--- src/rtl/ddr_cmd_decoder.sv ---
// DDR4 command/address front end: one-cycle registered decode of the CA pins into a
// one-hot command vector, with per-bank, refresh and CKE power-state legality tracking.

module ddr_bank_trk #(
    parameter int TRCD = 16,
    parameter int TRP  = 16
) (
    input  logic clk,
    input  logic reset,
    input  logic halt,
    input  logic do_act,
    input  logic do_close,
    output logic is_open,
    output logic is_idle
);
    // Loaded with N-1: the opener's own edge counts, so the command N edges later is the first legal one.
    localparam logic [8:0] TRCD_LD = 9'(TRCD - 1);
    localparam logic [8:0] TRP_LD  = 9'(TRP - 1);

    logic [8:0] cnt;

    always_ff @(posedge clk) begin
        if (reset) begin
            is_open <= 1'b0;
            cnt     <= '0;
        end else if (!halt) begin
            if (do_act) begin
                is_open <= 1'b1;
                cnt     <= TRCD_LD;
            end else if (do_close && is_open) begin
                is_open <= 1'b0;
                cnt     <= TRP_LD;
            end else if (cnt != '0) begin
                cnt <= cnt - 1'b1;
            end
        end
    end

    assign is_idle = (cnt == '0);
endmodule

module ddr_cmd_decoder #(
    parameter int BGWIDTH   = 2,
    parameter int BAWIDTH   = 2,
    parameter int ADDRWIDTH = 17,
    parameter int COLWIDTH  = 10,
    parameter int TRCD      = 16,
    parameter int TRP       = 16,
    parameter int TRFC      = 260
) (
    input  logic                 clk,
    input  logic                 reset,
    input  logic                 halt,
    input  logic                 cke,
    input  logic                 cs_n,
    input  logic                 act_n,
    input  logic                 ras_n_a16,
    input  logic                 cas_n_a15,
    input  logic                 we_n_a14,
    input  logic [BGWIDTH-1:0]   bg_in,
    input  logic [BAWIDTH-1:0]   ba_in,
    input  logic [13:0]          a,
    output logic [18:0]          commands,
    output logic [BGWIDTH:0]     bg,
    output logic [BAWIDTH:0]     ba,
    output logic [ADDRWIDTH-1:0] row,
    output logic [COLWIDTH-1:0]  column,
    output logic [1:0]           pwr_state
);
    localparam int SW = BGWIDTH + BAWIDTH;
    localparam int NB = 1 << SW;
    localparam logic [8:0] TRFC_LD = 9'(TRFC - 1);

    localparam int C_DES = 0, C_NOP = 1, C_ACT = 2, C_RD = 3, C_RDA = 4, C_WR = 5, C_WRA = 6;
    localparam int C_PRE = 7, C_PREA = 8, C_REF = 9, C_SRE = 10, C_SRX = 11, C_MRS = 12;
    localparam int C_ZQCL = 13, C_ZQCS = 14, C_PDE = 15, C_PDX = 16, C_BC4 = 17, C_ILL = 18;

    typedef enum logic [1:0] {
        PS_ACTIVE = 2'd0,
        PS_PDN    = 2'd1,
        PS_SREF   = 2'd2
    } pwr_t;

    pwr_t          pwr_q, pwr_nxt;
    logic          cke_prev;
    logic [1:0]    mr0_bl;
    logic [8:0]    ref_cnt;
    logic [18:0]   cmd_nxt;
    logic          upd_addr, upd_row, mr_wr, ref_ld;
    logic [NB-1:0] act_vec, close_vec, bank_open, bank_idle;
    logic [SW-1:0] sel;
    logic [2:0]    rcw;
    logic          ref_busy, sel_open, sel_idle, bc4;

    assign sel      = {bg_in, ba_in};
    assign rcw      = {ras_n_a16, cas_n_a15, we_n_a14};
    assign ref_busy = (ref_cnt != '0);
    assign sel_open = bank_open[sel];
    assign sel_idle = bank_idle[sel];
    // Only the burst-length field of MR0 influences decode.
    assign bc4      = (mr0_bl == 2'b10) || ((mr0_bl == 2'b01) && !a[12]);

    genvar gi;
    generate
        for (gi = 0; gi < NB; gi++) begin : g_bank
            ddr_bank_trk #(.TRCD(TRCD), .TRP(TRP)) u_bank (
                .clk      (clk),
                .reset    (reset),
                .halt     (halt),
                .do_act   (act_vec[gi]),
                .do_close (close_vec[gi]),
                .is_open  (bank_open[gi]),
                .is_idle  (bank_idle[gi])
            );
        end
    endgenerate

    always_comb begin
        cmd_nxt   = '0;
        pwr_nxt   = pwr_q;
        upd_addr  = 1'b0;
        upd_row   = 1'b0;
        mr_wr     = 1'b0;
        ref_ld    = 1'b0;
        act_vec   = '0;
        close_vec = '0;
        case (pwr_q)
            PS_ACTIVE: begin
                if (cke) begin
                    if (cs_n) begin
                        cmd_nxt[C_DES] = 1'b1;
                    end else if (!act_n) begin
                        if (ref_busy || sel_open || !sel_idle) cmd_nxt[C_ILL] = 1'b1;
                        else begin
                            cmd_nxt[C_ACT] = 1'b1;
                            act_vec[sel]   = 1'b1;
                            upd_addr       = 1'b1;
                            upd_row        = 1'b1;
                        end
                    end else begin
                        case (rcw)
                            3'b000: begin
                                if (ref_busy) cmd_nxt[C_ILL] = 1'b1;
                                else begin
                                    cmd_nxt[C_MRS] = 1'b1;
                                    upd_addr       = 1'b1;
                                    mr_wr          = (sel == '0);
                                end
                            end
                            3'b001: begin
                                if (ref_busy || (|bank_open) || !(&bank_idle)) cmd_nxt[C_ILL] = 1'b1;
                                else begin
                                    cmd_nxt[C_REF] = 1'b1;
                                    ref_ld         = 1'b1;
                                    upd_addr       = 1'b1;
                                end
                            end
                            3'b010: begin
                                if (ref_busy) cmd_nxt[C_ILL] = 1'b1;
                                else begin
                                    upd_addr = 1'b1;
                                    if (a[10]) begin
                                        cmd_nxt[C_PREA] = 1'b1;
                                        close_vec       = '1;
                                    end else begin
                                        cmd_nxt[C_PRE] = 1'b1;
                                        close_vec[sel] = 1'b1;
                                    end
                                end
                            end
                            3'b100, 3'b101: begin
                                if (ref_busy || !sel_open || !sel_idle) cmd_nxt[C_ILL] = 1'b1;
                                else begin
                                    upd_addr       = 1'b1;
                                    cmd_nxt[C_BC4] = bc4;
                                    if (rcw[0]) begin
                                        if (a[10]) cmd_nxt[C_RDA] = 1'b1;
                                        else       cmd_nxt[C_RD]  = 1'b1;
                                    end else begin
                                        if (a[10]) cmd_nxt[C_WRA] = 1'b1;
                                        else       cmd_nxt[C_WR]  = 1'b1;
                                    end
                                    close_vec[sel] = a[10];
                                end
                            end
                            3'b110: begin
                                if (ref_busy) cmd_nxt[C_ILL] = 1'b1;
                                else begin
                                    upd_addr = 1'b1;
                                    if (a[10]) cmd_nxt[C_ZQCL] = 1'b1;
                                    else       cmd_nxt[C_ZQCS] = 1'b1;
                                end
                            end
                            3'b111: begin
                                cmd_nxt[C_NOP] = 1'b1;
                                upd_addr       = 1'b1;
                            end
                            default: cmd_nxt[C_ILL] = 1'b1;
                        endcase
                    end
                end else if (cke_prev) begin
                    // Falling CKE: only DES/NOP (power-down) or REF (self-refresh) may ride on it.
                    if (cs_n || (act_n && rcw == 3'b111)) begin
                        cmd_nxt[C_PDE] = 1'b1;
                        pwr_nxt        = PS_PDN;
                    end else if (act_n && rcw == 3'b001 && !(|bank_open)) begin
                        cmd_nxt[C_SRE] = 1'b1;
                        pwr_nxt        = PS_SREF;
                    end else begin
                        cmd_nxt[C_ILL] = 1'b1;
                    end
                end
            end
            PS_PDN: begin
                if (cke) begin
                    cmd_nxt[C_PDX] = 1'b1;
                    pwr_nxt        = PS_ACTIVE;
                end
            end
            PS_SREF: begin
                if (cke) begin
                    cmd_nxt[C_SRX] = 1'b1;
                    pwr_nxt        = PS_ACTIVE;
                end
            end
            default: pwr_nxt = PS_ACTIVE;
        endcase
    end

    always_ff @(posedge clk) begin
        if (reset) begin
            commands <= '0;
            bg       <= '0;
            ba       <= '0;
            row      <= '0;
            column   <= '0;
            pwr_q    <= PS_ACTIVE;
            cke_prev <= 1'b1;
            mr0_bl   <= 2'b00;
            ref_cnt  <= '0;
        end else if (!halt) begin
            commands <= cmd_nxt;
            pwr_q    <= pwr_nxt;
            cke_prev <= cke;
            if (upd_addr) begin
                bg     <= {1'b0, bg_in};
                ba     <= {1'b0, ba_in};
                column <= a[COLWIDTH-1:0];
            end
            if (upd_row) row <= {ras_n_a16, cas_n_a15, we_n_a14, a};
            if (mr_wr) mr0_bl <= a[1:0];
            if (ref_ld)        ref_cnt <= TRFC_LD;
            else if (ref_busy) ref_cnt <= ref_cnt - 1'b1;
        end
    end

    assign pwr_state = pwr_q;
endmodule

--- config.mk ---
export PLATFORM = ihp-sg13g2
export DESIGN_NAME = ddr_cmd_decoder
export DESIGN_NICKNAME = d
export VERILOG_FILES = /design/src/rtl/ddr_cmd_decoder.sv
export SDC_FILE = /design/constraint.sdc
export NUM_CORES = 1
export LEC_CHECK = 0
export ABC_CLOCK_PERIOD_IN_PS = 6000
export BUFFER_PORTS_ARGS = -buffer_cell sg13g2_buf_4
export CORE_MARGIN = 20
export CORE_UTILIZATION = 55
export DETAILED_ROUTE_END_ITERATION = 10
export PLACE_DENSITY = 0.74
export SLEW_MARGIN = 10
export SYNTH_ARGS = -nofsm -noshare
export SYNTH_HDL_FRONTEND = slang
export SYNTH_SLANG_ARGS = --single-unit
--- constraint.sdc ---
create_clock -name clk -period 6 [get_ports clk]
set_clock_uncertainty 0.15 [all_clocks]
set_input_delay 0.3 -clock clk [delete_from_list [all_inputs] [get_ports clk]]
set_output_delay 0.3 -clock clk [all_outputs]
set_load 0.01 [all_outputs]
# == Yosys cells after proc, flatten, opt, wreduce, memory -nomap -nowiden ==
# Index checks and enable logic that the tools add are counted.
# classes
addsub,17
n_mul,0
div,0
magnitude_cmp,2
n_eq_ne,14
n_shift,0
mux,179
n_bitwise,2
reduce_logical,145
# op_table
operator,n
9-bit two-way mux,51
16-bit two-way mux,12
9-bit nonzero test,17
"9-bit by 1-bit subtractor with 9-bit output, second input constant",17
9-bit logical NOT,16
1-bit two-way mux,87
2-bit AND reduction,36
3-bit nonzero test,16
2-bit nonzero test,17
16-bit case mux with 2 select lines,1
2-bit two-way mux,13
1-bit logical AND,21
16-bit AND,1
16-bit AND reduction,1
16-bit OR reduction,1
"3-bit == test, second input constant",4
4-bit two-way mux,3
11-bit two-way mux,1
10-bit two-way mux,1
3-bit two-way mux,3
1-bit binary-select mux with 4-bit select,2
1-bit logical OR,8
1-bit case mux with 4 select lines,2
7-bit two-way mux,1
19 further kinds,27
# word_totals
reg_bits,224
latchBits,0
mem_bits_rw,0
mem_bits_ro,0
in_bits,27
elab_cells,400
memories,0

# == Longest topological paths before layout ==
# Gate-level depths: netlist of run 1.
# depth
ltp_word,14
ltp_mapped,16
ltp_nobuf,9

# == Cells and area by module ==
# Synthesis of run 1 repeated with hierarchy kept, for this count alone.
# hier_totals
cells_unflattened,1567
area_unflattened_um2,24125.1
# modules_own_cells
mod,n_inst,cells_per_inst,area_per_inst_um2,seq_area_each_um2
ddr_bank_trk,16,70,1046.9,489.9
ddr_cmd_decoder,1,447,7375.2,3135.3

# == Worst setup path before layout of run 1 ==
# Ideal clock, no wire load.
# synth_path
kind,reg-to-reg
from,register g_bank[11].u_bank.cnt[0]
to,register g_bank[3].u_bank.cnt[3]
setup_time_ps,133
arrival_time_ps,1724
t_required_ps,5717
setup_slack_ps,3993
stages_incl_launch_ff,16
synth_period_minus_slack_ps,2007
cell_sequence,dfrbpq_1 > buf_8 > or4_1 > buf_4 > or4_1 > buf_4 > o21ai_1 > o21ai_1 > and3_2 > buf_8 > buf_16 > o21ai_1 > and2_1 > buf_8 > and3_1 > a221oi_1
# synth_between
elab_chain_cells,14
# synth_rtl
item,line,rtl
from (decl),20,logic [8:0] cnt;
from (signal assigned),34,cnt <= cnt - 1'b1;
9-bit logical NOT (*),39,assign is_idle = (cnt == '0);
1-bit binary-select mux with 4-bit select (*),99,assign sel_idle = bank_idle[sel];
1-bit two-way mux (implied by the code) (*),99,
1-bit logical NOT (*),"133, 172",
1-bit logical OR,172,if (ref_busy || !sel_open || !sel_idle) cmd_nxt[C_ILL] = 1'b1;
16-bit two-way mux,172,
16-bit case mux with 2 select lines,141,case (rcw)
16-bit two-way mux,132,end else if (!act_n) begin
16-bit two-way mux,130,if (cs_n) begin
16-bit two-way mux,129,if (cke) begin
16-bit two-way mux,127,case (pwr_q)
1-bit logical AND,30,end else if (do_close && is_open) begin
3-bit nonzero test (no line) or 9-bit two-way mux (tied branches),--,
2-bit AND reduction (no line) or 9-bit two-way mux (tied branches),--,
to (signal assigned),34,
to (decl),20,
# Mark *: on every way between the ends. The rest lies on a longest branch, timed or not. The select of a mux whose other input is x is not followed.
# A chain may end at the register's enable or synchronous reset.

# == Worst setup path in the final report of run 1 ==
# layout_path
from,input port ba_in[1]
to,register g_bank[11].u_bank.cnt[6]
# layout_between
elab_chain_cells,14
# layout_rtl
item,line,rtl
from (decl),61,"input logic [BAWIDTH-1:0] ba_in,"
4-bit by 5-bit < comparator with 1-bit output (implied by the code) (tied with other cells),"136, 167, 183",
1-bit logical AND (implied by the code) or 1-bit two-way mux (tied branches),--,
1-bit two-way mux (implied by the code) or 1-bit logical NOT (tied branches),--,
1-bit demux with 4-bit select or 1-bit logical OR (tied branches),--,
16-bit AND (no line) (tied with other cells),--,
16-bit two-way mux (on tied branches),"172, 159",
16-bit case mux with 2 select lines,141,
16-bit two-way mux,132,
16-bit two-way mux,130,
16-bit two-way mux,129,
16-bit two-way mux,127,
1-bit logical AND,30,
3-bit nonzero test (no line) or 9-bit two-way mux (tied branches),--,
2-bit AND reduction (no line) or 9-bit two-way mux (tied branches),--,
# Parallel ways exist; a longest one is shown, timed or not. The select of a mux whose other input is x is not followed.

==> impl_metrics.env, run 1 <==
export IMPL_ys_seq_area_frac=0.405
export IMPL_fin_crit_sh=0.487
export IMPL_slew_headroom=0.658
export IMPL_grt_util_metal2=0.264
export IMPL_arrival_ps=2960
export IMPL_drv_fanout=0
export IMPL_finalInstanceArea_um2=29700
export IMPL_area_growth_pct=9.57
export IMPL_dr_pass1_iters=5
export IMPL_crit_type="in2reg"
export IMPL_synth_most_common_cell="dfrbpq_1"
export IMPL_fin_crit_ps=2920
export IMPL_grt_max_degree=9
export IMPL_clk_path_buf_depth=3
export IMPL_dieArea_um2=68700
export IMPL_worst_slew_pin_slew_ps=859
export IMPL_synth_largest_area_cell="dfrbpq_1"
export IMPL_power_leakage_nw=1320
export IMPL_rrSetupSlack_ps=3220
export IMPL_ys_ff_latch=224
export IMPL_cts_resized=0
export IMPL_antenna_found_initial=0
export IMPL_max_stage_delay_ps=270
export IMPL_dr_wl_metal4_mm=3.22
export IMPL_status="complete, no violations"
export IMPL_min_to="row[8]"
export IMPL_ys_warn_count=1
export IMPL_r2r_end="g_bank[1].u_bank.cnt[3]"
export IMPL_grt_overflow=0
export IMPL_die_w_um=262
export IMPL_cp_end_kind="flop"
export IMPL_synth_flop_cell="dfrbpq_1"
export IMPL_r2r_start="g_bank[4].u_bank.cnt[0]"
export IMPL_syn_inst=1919
export IMPL_cp_cell_sequence="buf_4 > buf_1 > buf_1 > mux4_1 > a22oi_1 > nand3_1 > nand3b_1 > buf_1 > buf_1 > buf_1 > nor2_1 > and2_1 > buf_1 > a21oi_2 > and4_1 > or2_1"
export IMPL_io_pins=81
export IMPL_maxSlewViolCount=0
export IMPL_drt_iter0_markers=935
export IMPL_worst_path_max_delay_cell="mux4_1"
export IMPL_post_dp_cell_area_um2=28200
export IMPL_tns_ps=0
export IMPL_synth_area_um2=27100
export IMPL_clk_latency_ps=310
export IMPL_seqCellArea_um2=11000
export IMPL_clk_pin_slew_ps=30
export IMPL_core_area_um2=48600
export IMPL_startpoint_type="primary input"
export IMPL_postRouteWirelength_mm=57.9
export IMPL_gp_congestion=0.561
export IMPL_ant_nets=0
export IMPL_hold_viol=0
export IMPL_powerDensity_nw_per_um2=197
export IMPL_cts_hold_buf=2
export IMPL_h_tree_depth=2
export IMPL_viasPerCell=6.49
export IMPL_taps=0
export IMPL_first_global_vias=13551
export IMPL_portBuffers=78
export IMPL_vdd_ir_drop_max_uv=6650
export IMPL_worst_r2r_cell_count=12
export IMPL_metal3WireLength_mm=26.0
export IMPL_cap_viol_max_count=0
export IMPL_fill_cells=2589
export IMPL_stdcell_count=2138
export IMPL_tritoncts="done"
export IMPL_min_path_type="in2reg"
export IMPL_setup_violations=0
export IMPL_synth_top_area_frac=0.405
export IMPL_vias=13867
export IMPL_grt_pass1_wl_mm=89.9
export IMPL_syn_avg_cell_area_um2=14.1
export IMPL_initial_utilization=0.558
export IMPL_n_antenna_cell=0
export IMPL_dpl_hpwl_mm=45.8
export IMPL_min_path_cells=3
export IMPL_use_metal4=0.00397
export IMPL_crit_fanout=8
export IMPL_multiInputGateArea_um2=13000
export IMPL_die_h_um=262
export IMPL_crit_required_ps=6040
export IMPL_cts_setup_buffers=0
export IMPL_path_common_cell="buf_1"
export IMPL_place_inst=2097
export IMPL_max_clock_freq_mhz=342
export IMPL_use_metal3=0.175
export IMPL_root_buffer="buf_8"
export IMPL_rsz0062_at_grt="false"
export IMPL_cts_buffers=33
export IMPL_fin_nets=2167
export IMPL_synth_commonest_cells="dfrbpq_1 (224), nand2_1 (187), a21oi_1 (173)"
export IMPL_clock_sinks=224
export IMPL_drcViolationCount=0
export IMPL_row_count=58
export IMPL_hp_start="a[8]"
export IMPL_layout_drive_gt1_share=0.0683
export IMPL_post_drt_wl_per_cell_um=27.1
export IMPL_netlist_cell_type_count=40
export IMPL_grtUsageTotal=0.109
export IMPL_synth_area_leaders="dfrbpq_1 (40%), a21oi_1 (5.8%), nand2_1 (5.0%)"
export IMPL_gr_max_usage_layer="Metal2"
export IMPL_wl_metal2_mm=28.5
registers in the layout, indices dropped and copies added (netlist names):
register / count
g_bank.u_bank.cnt: 144
commands: 19
column: 10
mr0_bl: 2
pwr_state: 2
cke_prev: 1
ref_cnt: 9
g_bank.u_bank.is_open: 16
bg: 2
ba: 2
row: 17
critical path: cells and delay by family:
kind | cells | cell delay [ps]
AO/OA/AOI/OAI | 2 | 270
buffers and inverters | 7 | 1250
multiplexers | 1 | 270
AND/OR/NAND/NOR | 6 | 860
metal layers:
layer / share of wire / vias to the layer above
Metal2: 0.49 / 6318
Metal5: 0.0047 / -
Metal3: 0.45 / 523
Metal1: - / 7002
Metal4: 0.056 / 24
cells in the final DEF, fill, tap and decap left out, types with 55 or more instances in the layout:
cell / instances
buf_1: 132
and2_1: 62
nor4_1: 55
dfrbpq_1: 224
nand2_1: 187
a21oi_1: 173
buf_4: 78
nand3_1: 73
nor3_1: 123
tiehi: 224
inv_1: 87
nor2_1: 143
o21ai_1: 139
cell families after synthesis:
logic type	after synthesis	synth area share
AND/OR/NAND/NOR	899	0.304
AO/OA/AOI/OAI	439	0.165
buffers and inverters	343	0.115
flip-flops	224	0.405
multiplexers	9	0.00897
XOR/XNOR	3	0.00161
other	2	0.000535
how the worst max path moves through the flow:
stage               cells after the start  slack [ps]                      from                  endpoint
floorplan                              15        3990  g_bank[11].u_bank.cnt[0]   g_bank[3].u_bank.cnt[3]
finish                                 16        3080                  ba_in[1]  g_bank[11].u_bank.cnt[6]
CTS                                    16        3180                  ba_in[1]  g_bank[11].u_bank.cnt[6]
global route                           16        2940                  ba_in[1]  g_bank[0].u_bank.is_open
global placement                       16        2960                  ba_in[1]  g_bank[11].u_bank.cnt[6]
detailed placement                     16        2860                  ba_in[1]  g_bank[11].u_bank.cnt[6]
cell type report:
type / instances / area share
sequential: 224 / 0.369
inverter: 87 / 0.0159
clock buffer: 33 / 0.0467
timing repair buffer: 218 / 0.0748
tie: 226 / 0.0552
multi-input combinational: 1350 / 0.438
where the power goes:
part | switching [W] | internal (W)
combinational | 0.00125 | 0.000755
clock | 0.000431 | 0.000735
sequential | 0.000197 | 0.00248
total | 0.00188 | 0.00397
stage by stage:
stage,utilization,total power (W),hold WS (ps),setup slack (ps)
5_1_grt,0.611,0.00615,1.47,2940
6_report,0.611,0.00585,25.8,3080
4_1_cts,0.609,0.00583,0.993,3180
3_3_place_gp,0.580,0.00459,128,2960
3_5_place_dp,0.580,0.00465,126,2860
2_1_floorplan,-,0.00452,108,3990
Power figures use the tool's default switching activity.
==> inputs of run 2 (changes only) <==
Settings changed: ABC_CLOCK_PERIOD_IN_PS 6000 to 2600, PLACE_DENSITY 0.74 to 0.77.
Clock period 6 ns to 2.6 ns, I/O delays scaled along.
==> impl_metrics.env, run 2 (synthesis gave the netlist of run 1 again) <==
export IMPL_area_growth_pct=11.5
export IMPL_cts_buffers=33
export IMPL_h_tree_depth=2
export IMPL_gp_congestion=0.577
export IMPL_min_path_type="in2reg"
export IMPL_finalInstanceArea_um2=30200
export IMPL_fin_nets=2216
export IMPL_fin_crit_ps=2460
export IMPL_powerDensity_nw_per_um2=454
export IMPL_clk_pin_slew_ps=30
export IMPL_first_global_vias=13721
export IMPL_cap_viol_max_count=0
export IMPL_grtUsageTotal=0.110
export IMPL_viasPerCell=6.53
export IMPL_tns_ps=0
export IMPL_worst_path_max_delay_cell="nor4_1"
export IMPL_dr_pass1_iters=5
export IMPL_cts_resized=0
export IMPL_use_metal4=0.00492
export IMPL_stdcell_count=2187
export IMPL_max_stage_delay_ps=520
export IMPL_antenna_found_initial=0
export IMPL_arrival_ps=2480
export IMPL_initial_utilization=0.558
export IMPL_grt_max_degree=9
export IMPL_root_buffer="buf_8"
export IMPL_drcViolationCount=0
export IMPL_post_drt_wl_per_cell_um=26.9
export IMPL_core_area_um2=48600
export IMPL_dpl_hpwl_mm=46.3
export IMPL_tritoncts="done"
export IMPL_clk_latency_ps=310
export IMPL_dieArea_um2=68700
export IMPL_cp_end_kind="flop"
export IMPL_place_inst=2133
export IMPL_portBuffers=78
export IMPL_slew_headroom=0.780
export IMPL_io_pins=81
export IMPL_setup_violations=0
export IMPL_die_h_um=262
export IMPL_grt_overflow=0
export IMPL_worst_slew_pin_slew_ps=552
export IMPL_crit_required_ps=2620
export IMPL_max_clock_freq_mhz=406
export IMPL_largest_registers="g_bank.u_bank.cnt x144, commands x19, row x17"
export IMPL_clock_sinks=224
export IMPL_crit_type="reg2reg"
export IMPL_final_cell_mix="dfrbpq_1 (224), tiehi (224), nand2_1 (187)"
export IMPL_hold_slack_ps=18.6
export IMPL_post_dp_cell_area_um2=28500
export IMPL_ant_nets=0
export IMPL_use_metal3=0.174
export IMPL_regMostFlops="g_bank.u_bank.cnt"
export IMPL_largest_register_ffs=144
export IMPL_hold_viol=0
export IMPL_taps=0
export IMPL_power_leakage_nw=1300
export IMPL_fin_crit_sh=0.946
export IMPL_drv_fanout=0
export IMPL_startpoint_type="flop"
export IMPL_drt_iter0_markers=928
export IMPL_cp_cell_sequence="nor4_1 > and3_1 > buf_1 > nand4_1 > nor4_1 > a21oi_1 > or3_1 > a21oi_1"
export IMPL_clk_path_buf_depth=3
export IMPL_grt_util_metal2=0.270
export IMPL_status="complete, no violations"
export IMPL_rsz0062_at_grt="false"
export IMPL_grt_pass1_wl_mm=91.3
export IMPL_vias=14282
export IMPL_finalCoreUtilization=0.622
export IMPL_layout_drive_gt1_share=0.0736
export IMPL_crit_fanout=4
export IMPL_n_antenna_cell=0
export IMPL_row_count=58
export IMPL_postRouteWirelength_mm=58.9
export IMPL_die_w_um=262
export IMPL_vdd_ir_drop_max_uv=9620
export IMPL_maxSlewViolCount=0
export IMPL_gr_max_usage_layer="Metal2"
run 2: final cells by class:
| cell class | instances | area (um2) |
|---|---|---|
| clock buffer | 33 | 1390 |
| fill | 2565 | 18400 |
| inverter | 87 | 474 |
| multi-input combinational | 1350 | 13000 |
| sequential | 224 | 11000 |
| tie | 226 | 1640 |
| timing repair buffer | 267 | 2730 |
run 2: timing repair:
item / 4_1_cts / 5_1_grt
setup buffers: 0 / 0
hold buffers: 21 / 0
hold endpoints to repair: 35 / 0
run 2: final timing paths:
kind,from,end,slack (ps),cells past startpoint
setup reg to reg,g_bank[2].u_bank.cnt[4],ref_cnt[1],140,8
hold / removal,ba_in[1],ba[1],20,4
hold reg to reg,g_bank[1].u_bank.cnt[8],g_bank[1].u_bank.cnt[8],140,2
setup / recovery,g_bank[2].u_bank.cnt[4],ref_cnt[1],140,8
run 2: layer usage:
layer   part of all wire  routed length [um]  vias to the layer above
Metal1                 -                   -                     7116
Metal2              0.49               28600                     6519
Metal3              0.45               26400                      630
Metal4             0.065                3820                       17
Metal5            0.0021                 123                        -
run 2: power by group:
| group | internal (W) | total (W) | switching, W |
|---|---|---|---|
| logic | 0.00186 | 0.00488 | 0.00302 |
| clock network | 0.00170 | 0.00267 | 0.000972 |
| registers | 0.00572 | 0.00618 | 0.000453 |
run 2: metrics by stage:
stage | worst slack [ps] | total power (W)
2_1_floorplan | 593 | 0.0104
3_3_place_gp | 209 | 0.0108
3_5_place_dp | 154 | 0.0109
4_1_cts | 193 | 0.0136
5_1_grt | 1.70 | 0.0144
6_report | 140 | 0.0137
run 2: worst max-delay path: cells and delay by family, from the launching register on:
family,cells,cell delay (ps)
AND/OR/NAND/NOR,5,1550
AO/OA/AOI/OAI,2,250
flip-flops,1,200
buffers and inverters,1,180
==> inputs of run 3 (changes only) <==
Settings changed: ABC_CLOCK_PERIOD_IN_PS 2600 to 3100, PLACE_DENSITY 0.77 to 0.74.
Clock period 2.6 ns to 3.1 ns, I/O delays scaled along.
==> impl_metrics.env, run 3 (synthesis gave the netlist of run 1 again) <==
export IMPL_status="complete, no violations"
export IMPL_hold_viol=0
export IMPL_die_h_um=262
export IMPL_maxSlewViolCount=0
export IMPL_min_to="g_bank[14].u_bank.cnt[0]"
export IMPL_grtUsageTotal=0.112
export IMPL_min_path_cells=3
export IMPL_crit_type="in2reg"
export IMPL_tns_ps=0
export IMPL_min_path_type="in2reg"
export IMPL_viasPerCell=6.64
export IMPL_power_leakage_nw=1300
export IMPL_portBuffers=78
export IMPL_tritoncts="done"
export IMPL_arrival_ps=2790
export IMPL_powerDensity_nw_per_um2=382
export IMPL_hold_slack_ps=68.9
export IMPL_rrSetupSlack_ps=400
export IMPL_rsz0062_at_grt="false"
export IMPL_clk_latency_ps=310
export IMPL_finalInstanceArea_um2=30000
export IMPL_clk_pin_slew_ps=30
export IMPL_largest_registers="g_bank.u_bank.cnt x144, commands x19, row x17"
export IMPL_final_cell_mix="dfrbpq_1 (224), tiehi (224), nand2_1 (187)"
export IMPL_io_pins=81
export IMPL_largest_register_ffs=144
export IMPL_dr_pass1_iters=5
export IMPL_hp_start="halt"
export IMPL_clk_path_buf_depth=3
export IMPL_clock_sinks=224
export IMPL_slew_headroom=0.716
export IMPL_cts_resized=0
export IMPL_antenna_found_initial=0
export IMPL_grt_overflow=0
export IMPL_cp_end_kind="flop"
export IMPL_area_growth_pct=10.7
export IMPL_grt_pass1_wl_mm=93.8
export IMPL_vdd_ir_drop_max_uv=4600
export IMPL_worst_r2r_cell_count=10
export IMPL_r2r_end="column[7]"
export IMPL_core_area_um2=48600
export IMPL_cts_buffers=33
export IMPL_h_tree_depth=2
export IMPL_drt_iter0_markers=1060
export IMPL_startpoint_type="primary input"
export IMPL_fin_crit_ps=2760
export IMPL_post_dp_cell_area_um2=28300
export IMPL_initial_utilization=0.558
export IMPL_fin_nets=2191
export IMPL_root_buffer="buf_8"
export IMPL_first_global_vias=13904
export IMPL_crit_fanout=8
export IMPL_row_count=58
export IMPL_taps=0
export IMPL_n_antenna_cell=0
export IMPL_crit_required_ps=3120
export IMPL_fin_crit_sh=0.892
export IMPL_dieArea_um2=68700
export IMPL_regMostFlops="g_bank.u_bank.cnt"
export IMPL_r2r_start="g_bank[10].u_bank.cnt[0]"
export IMPL_setup_violations=0
export IMPL_max_clock_freq_mhz=362
export IMPL_vias=14362
export IMPL_ant_nets=0
export IMPL_dpl_hpwl_mm=46.8
export IMPL_grt_max_degree=9
export IMPL_die_w_um=262
export IMPL_postRouteWirelength_mm=59.8
export IMPL_worst_slew_pin_slew_ps=711
export IMPL_drcViolationCount=0
export IMPL_fill_cells=2586
export IMPL_layout_drive_gt1_share=0.0680
export IMPL_drv_fanout=0
export IMPL_gp_congestion=0.570
export IMPL_finalCoreUtilization=0.617
export IMPL_post_drt_wl_per_cell_um=27.6
export IMPL_cap_viol_max_count=0
-- run 3: cell count changes in the layout (fill, tap and decap cells not counted), sizes merged --
| cell | change |
|---|---|
| buf | -25 |
-- run 3: cell type report --
class                           instances  area [um2]  area share
Multi-Input combinational cell       1350       13000       0.434
Tie cell                              226        1640      0.0547
Inverter                               87         474      0.0158
Timing Repair Buffer                  242        2510      0.0838
Clock buffer                           33        1390      0.0463
Sequential cell                       224       11000       0.366
-- run 3: how the worst max path moves through the flow --
stage,from,end,slack (ps),cells past startpoint
floorplan,g_bank[11].u_bank.cnt[0],g_bank[3].u_bank.cnt[3],1090,15
global placement,ba_in[1],g_bank[10].u_bank.cnt[3],360,14
detailed placement,ba_in[1],g_bank[10].u_bank.cnt[3],250,14
CTS,g_bank[10].u_bank.cnt[0],column[5],400,10
global route,g_bank[10].u_bank.cnt[0],column[5],220,10
finish,bg_in[0],column[5],340,13
-- run 3: repair_timing --
item | in CTS | in global routing
hold buffers | 21 | 0
setup buffers | 0 | 0
endpoints found under the setup margin | 0 | 0
hold endpoints to repair | 33 | 0
-- run 3: stage by stage --
stage | instances | setup WS (ps) | power (W)
after global placement | 2108 | 364 | 0.00896
after detailed placement | 2108 | 253 | 0.00909
after CTS | 2162 | 398 | 0.0114
after floorplan | 2143 | 1090 | 0.00874
final | 2162 | 335 | 0.0115
after global routing | 2162 | 216 | 0.0121
-- run 3: critical path: stages --
cell           delay (ps)
dlygate4sd3_1         370
buf_4                 110
nand2_1               150
nor2_1                130
and2_1                100
nor4_1                220
and3_2                240
buf_1                 180
o21ai_1               150
a221oi_1              550
buf_1                 270
nand2b_1              100
a21oi_1                60
-- run 3: metal layers --
| metal | wire length (um) | global-route usage | part of all wire |
|---|---|---|---|
| Metal5 | 208 | 0 | 0.0035 |
| Metal4 | 4110 | 0.00574 | 0.069 |
| Metal3 | 26800 | 0.180 | 0.45 |
| Metal2 | 28700 | 0.274 | 0.48 |
-- run 3: where the power goes --
part           switching [W]  total [W]  internal [W]
logic                0.00252    0.00402       0.00150
registers           0.000384    0.00519       0.00480
clock network       0.000834    0.00226       0.00142
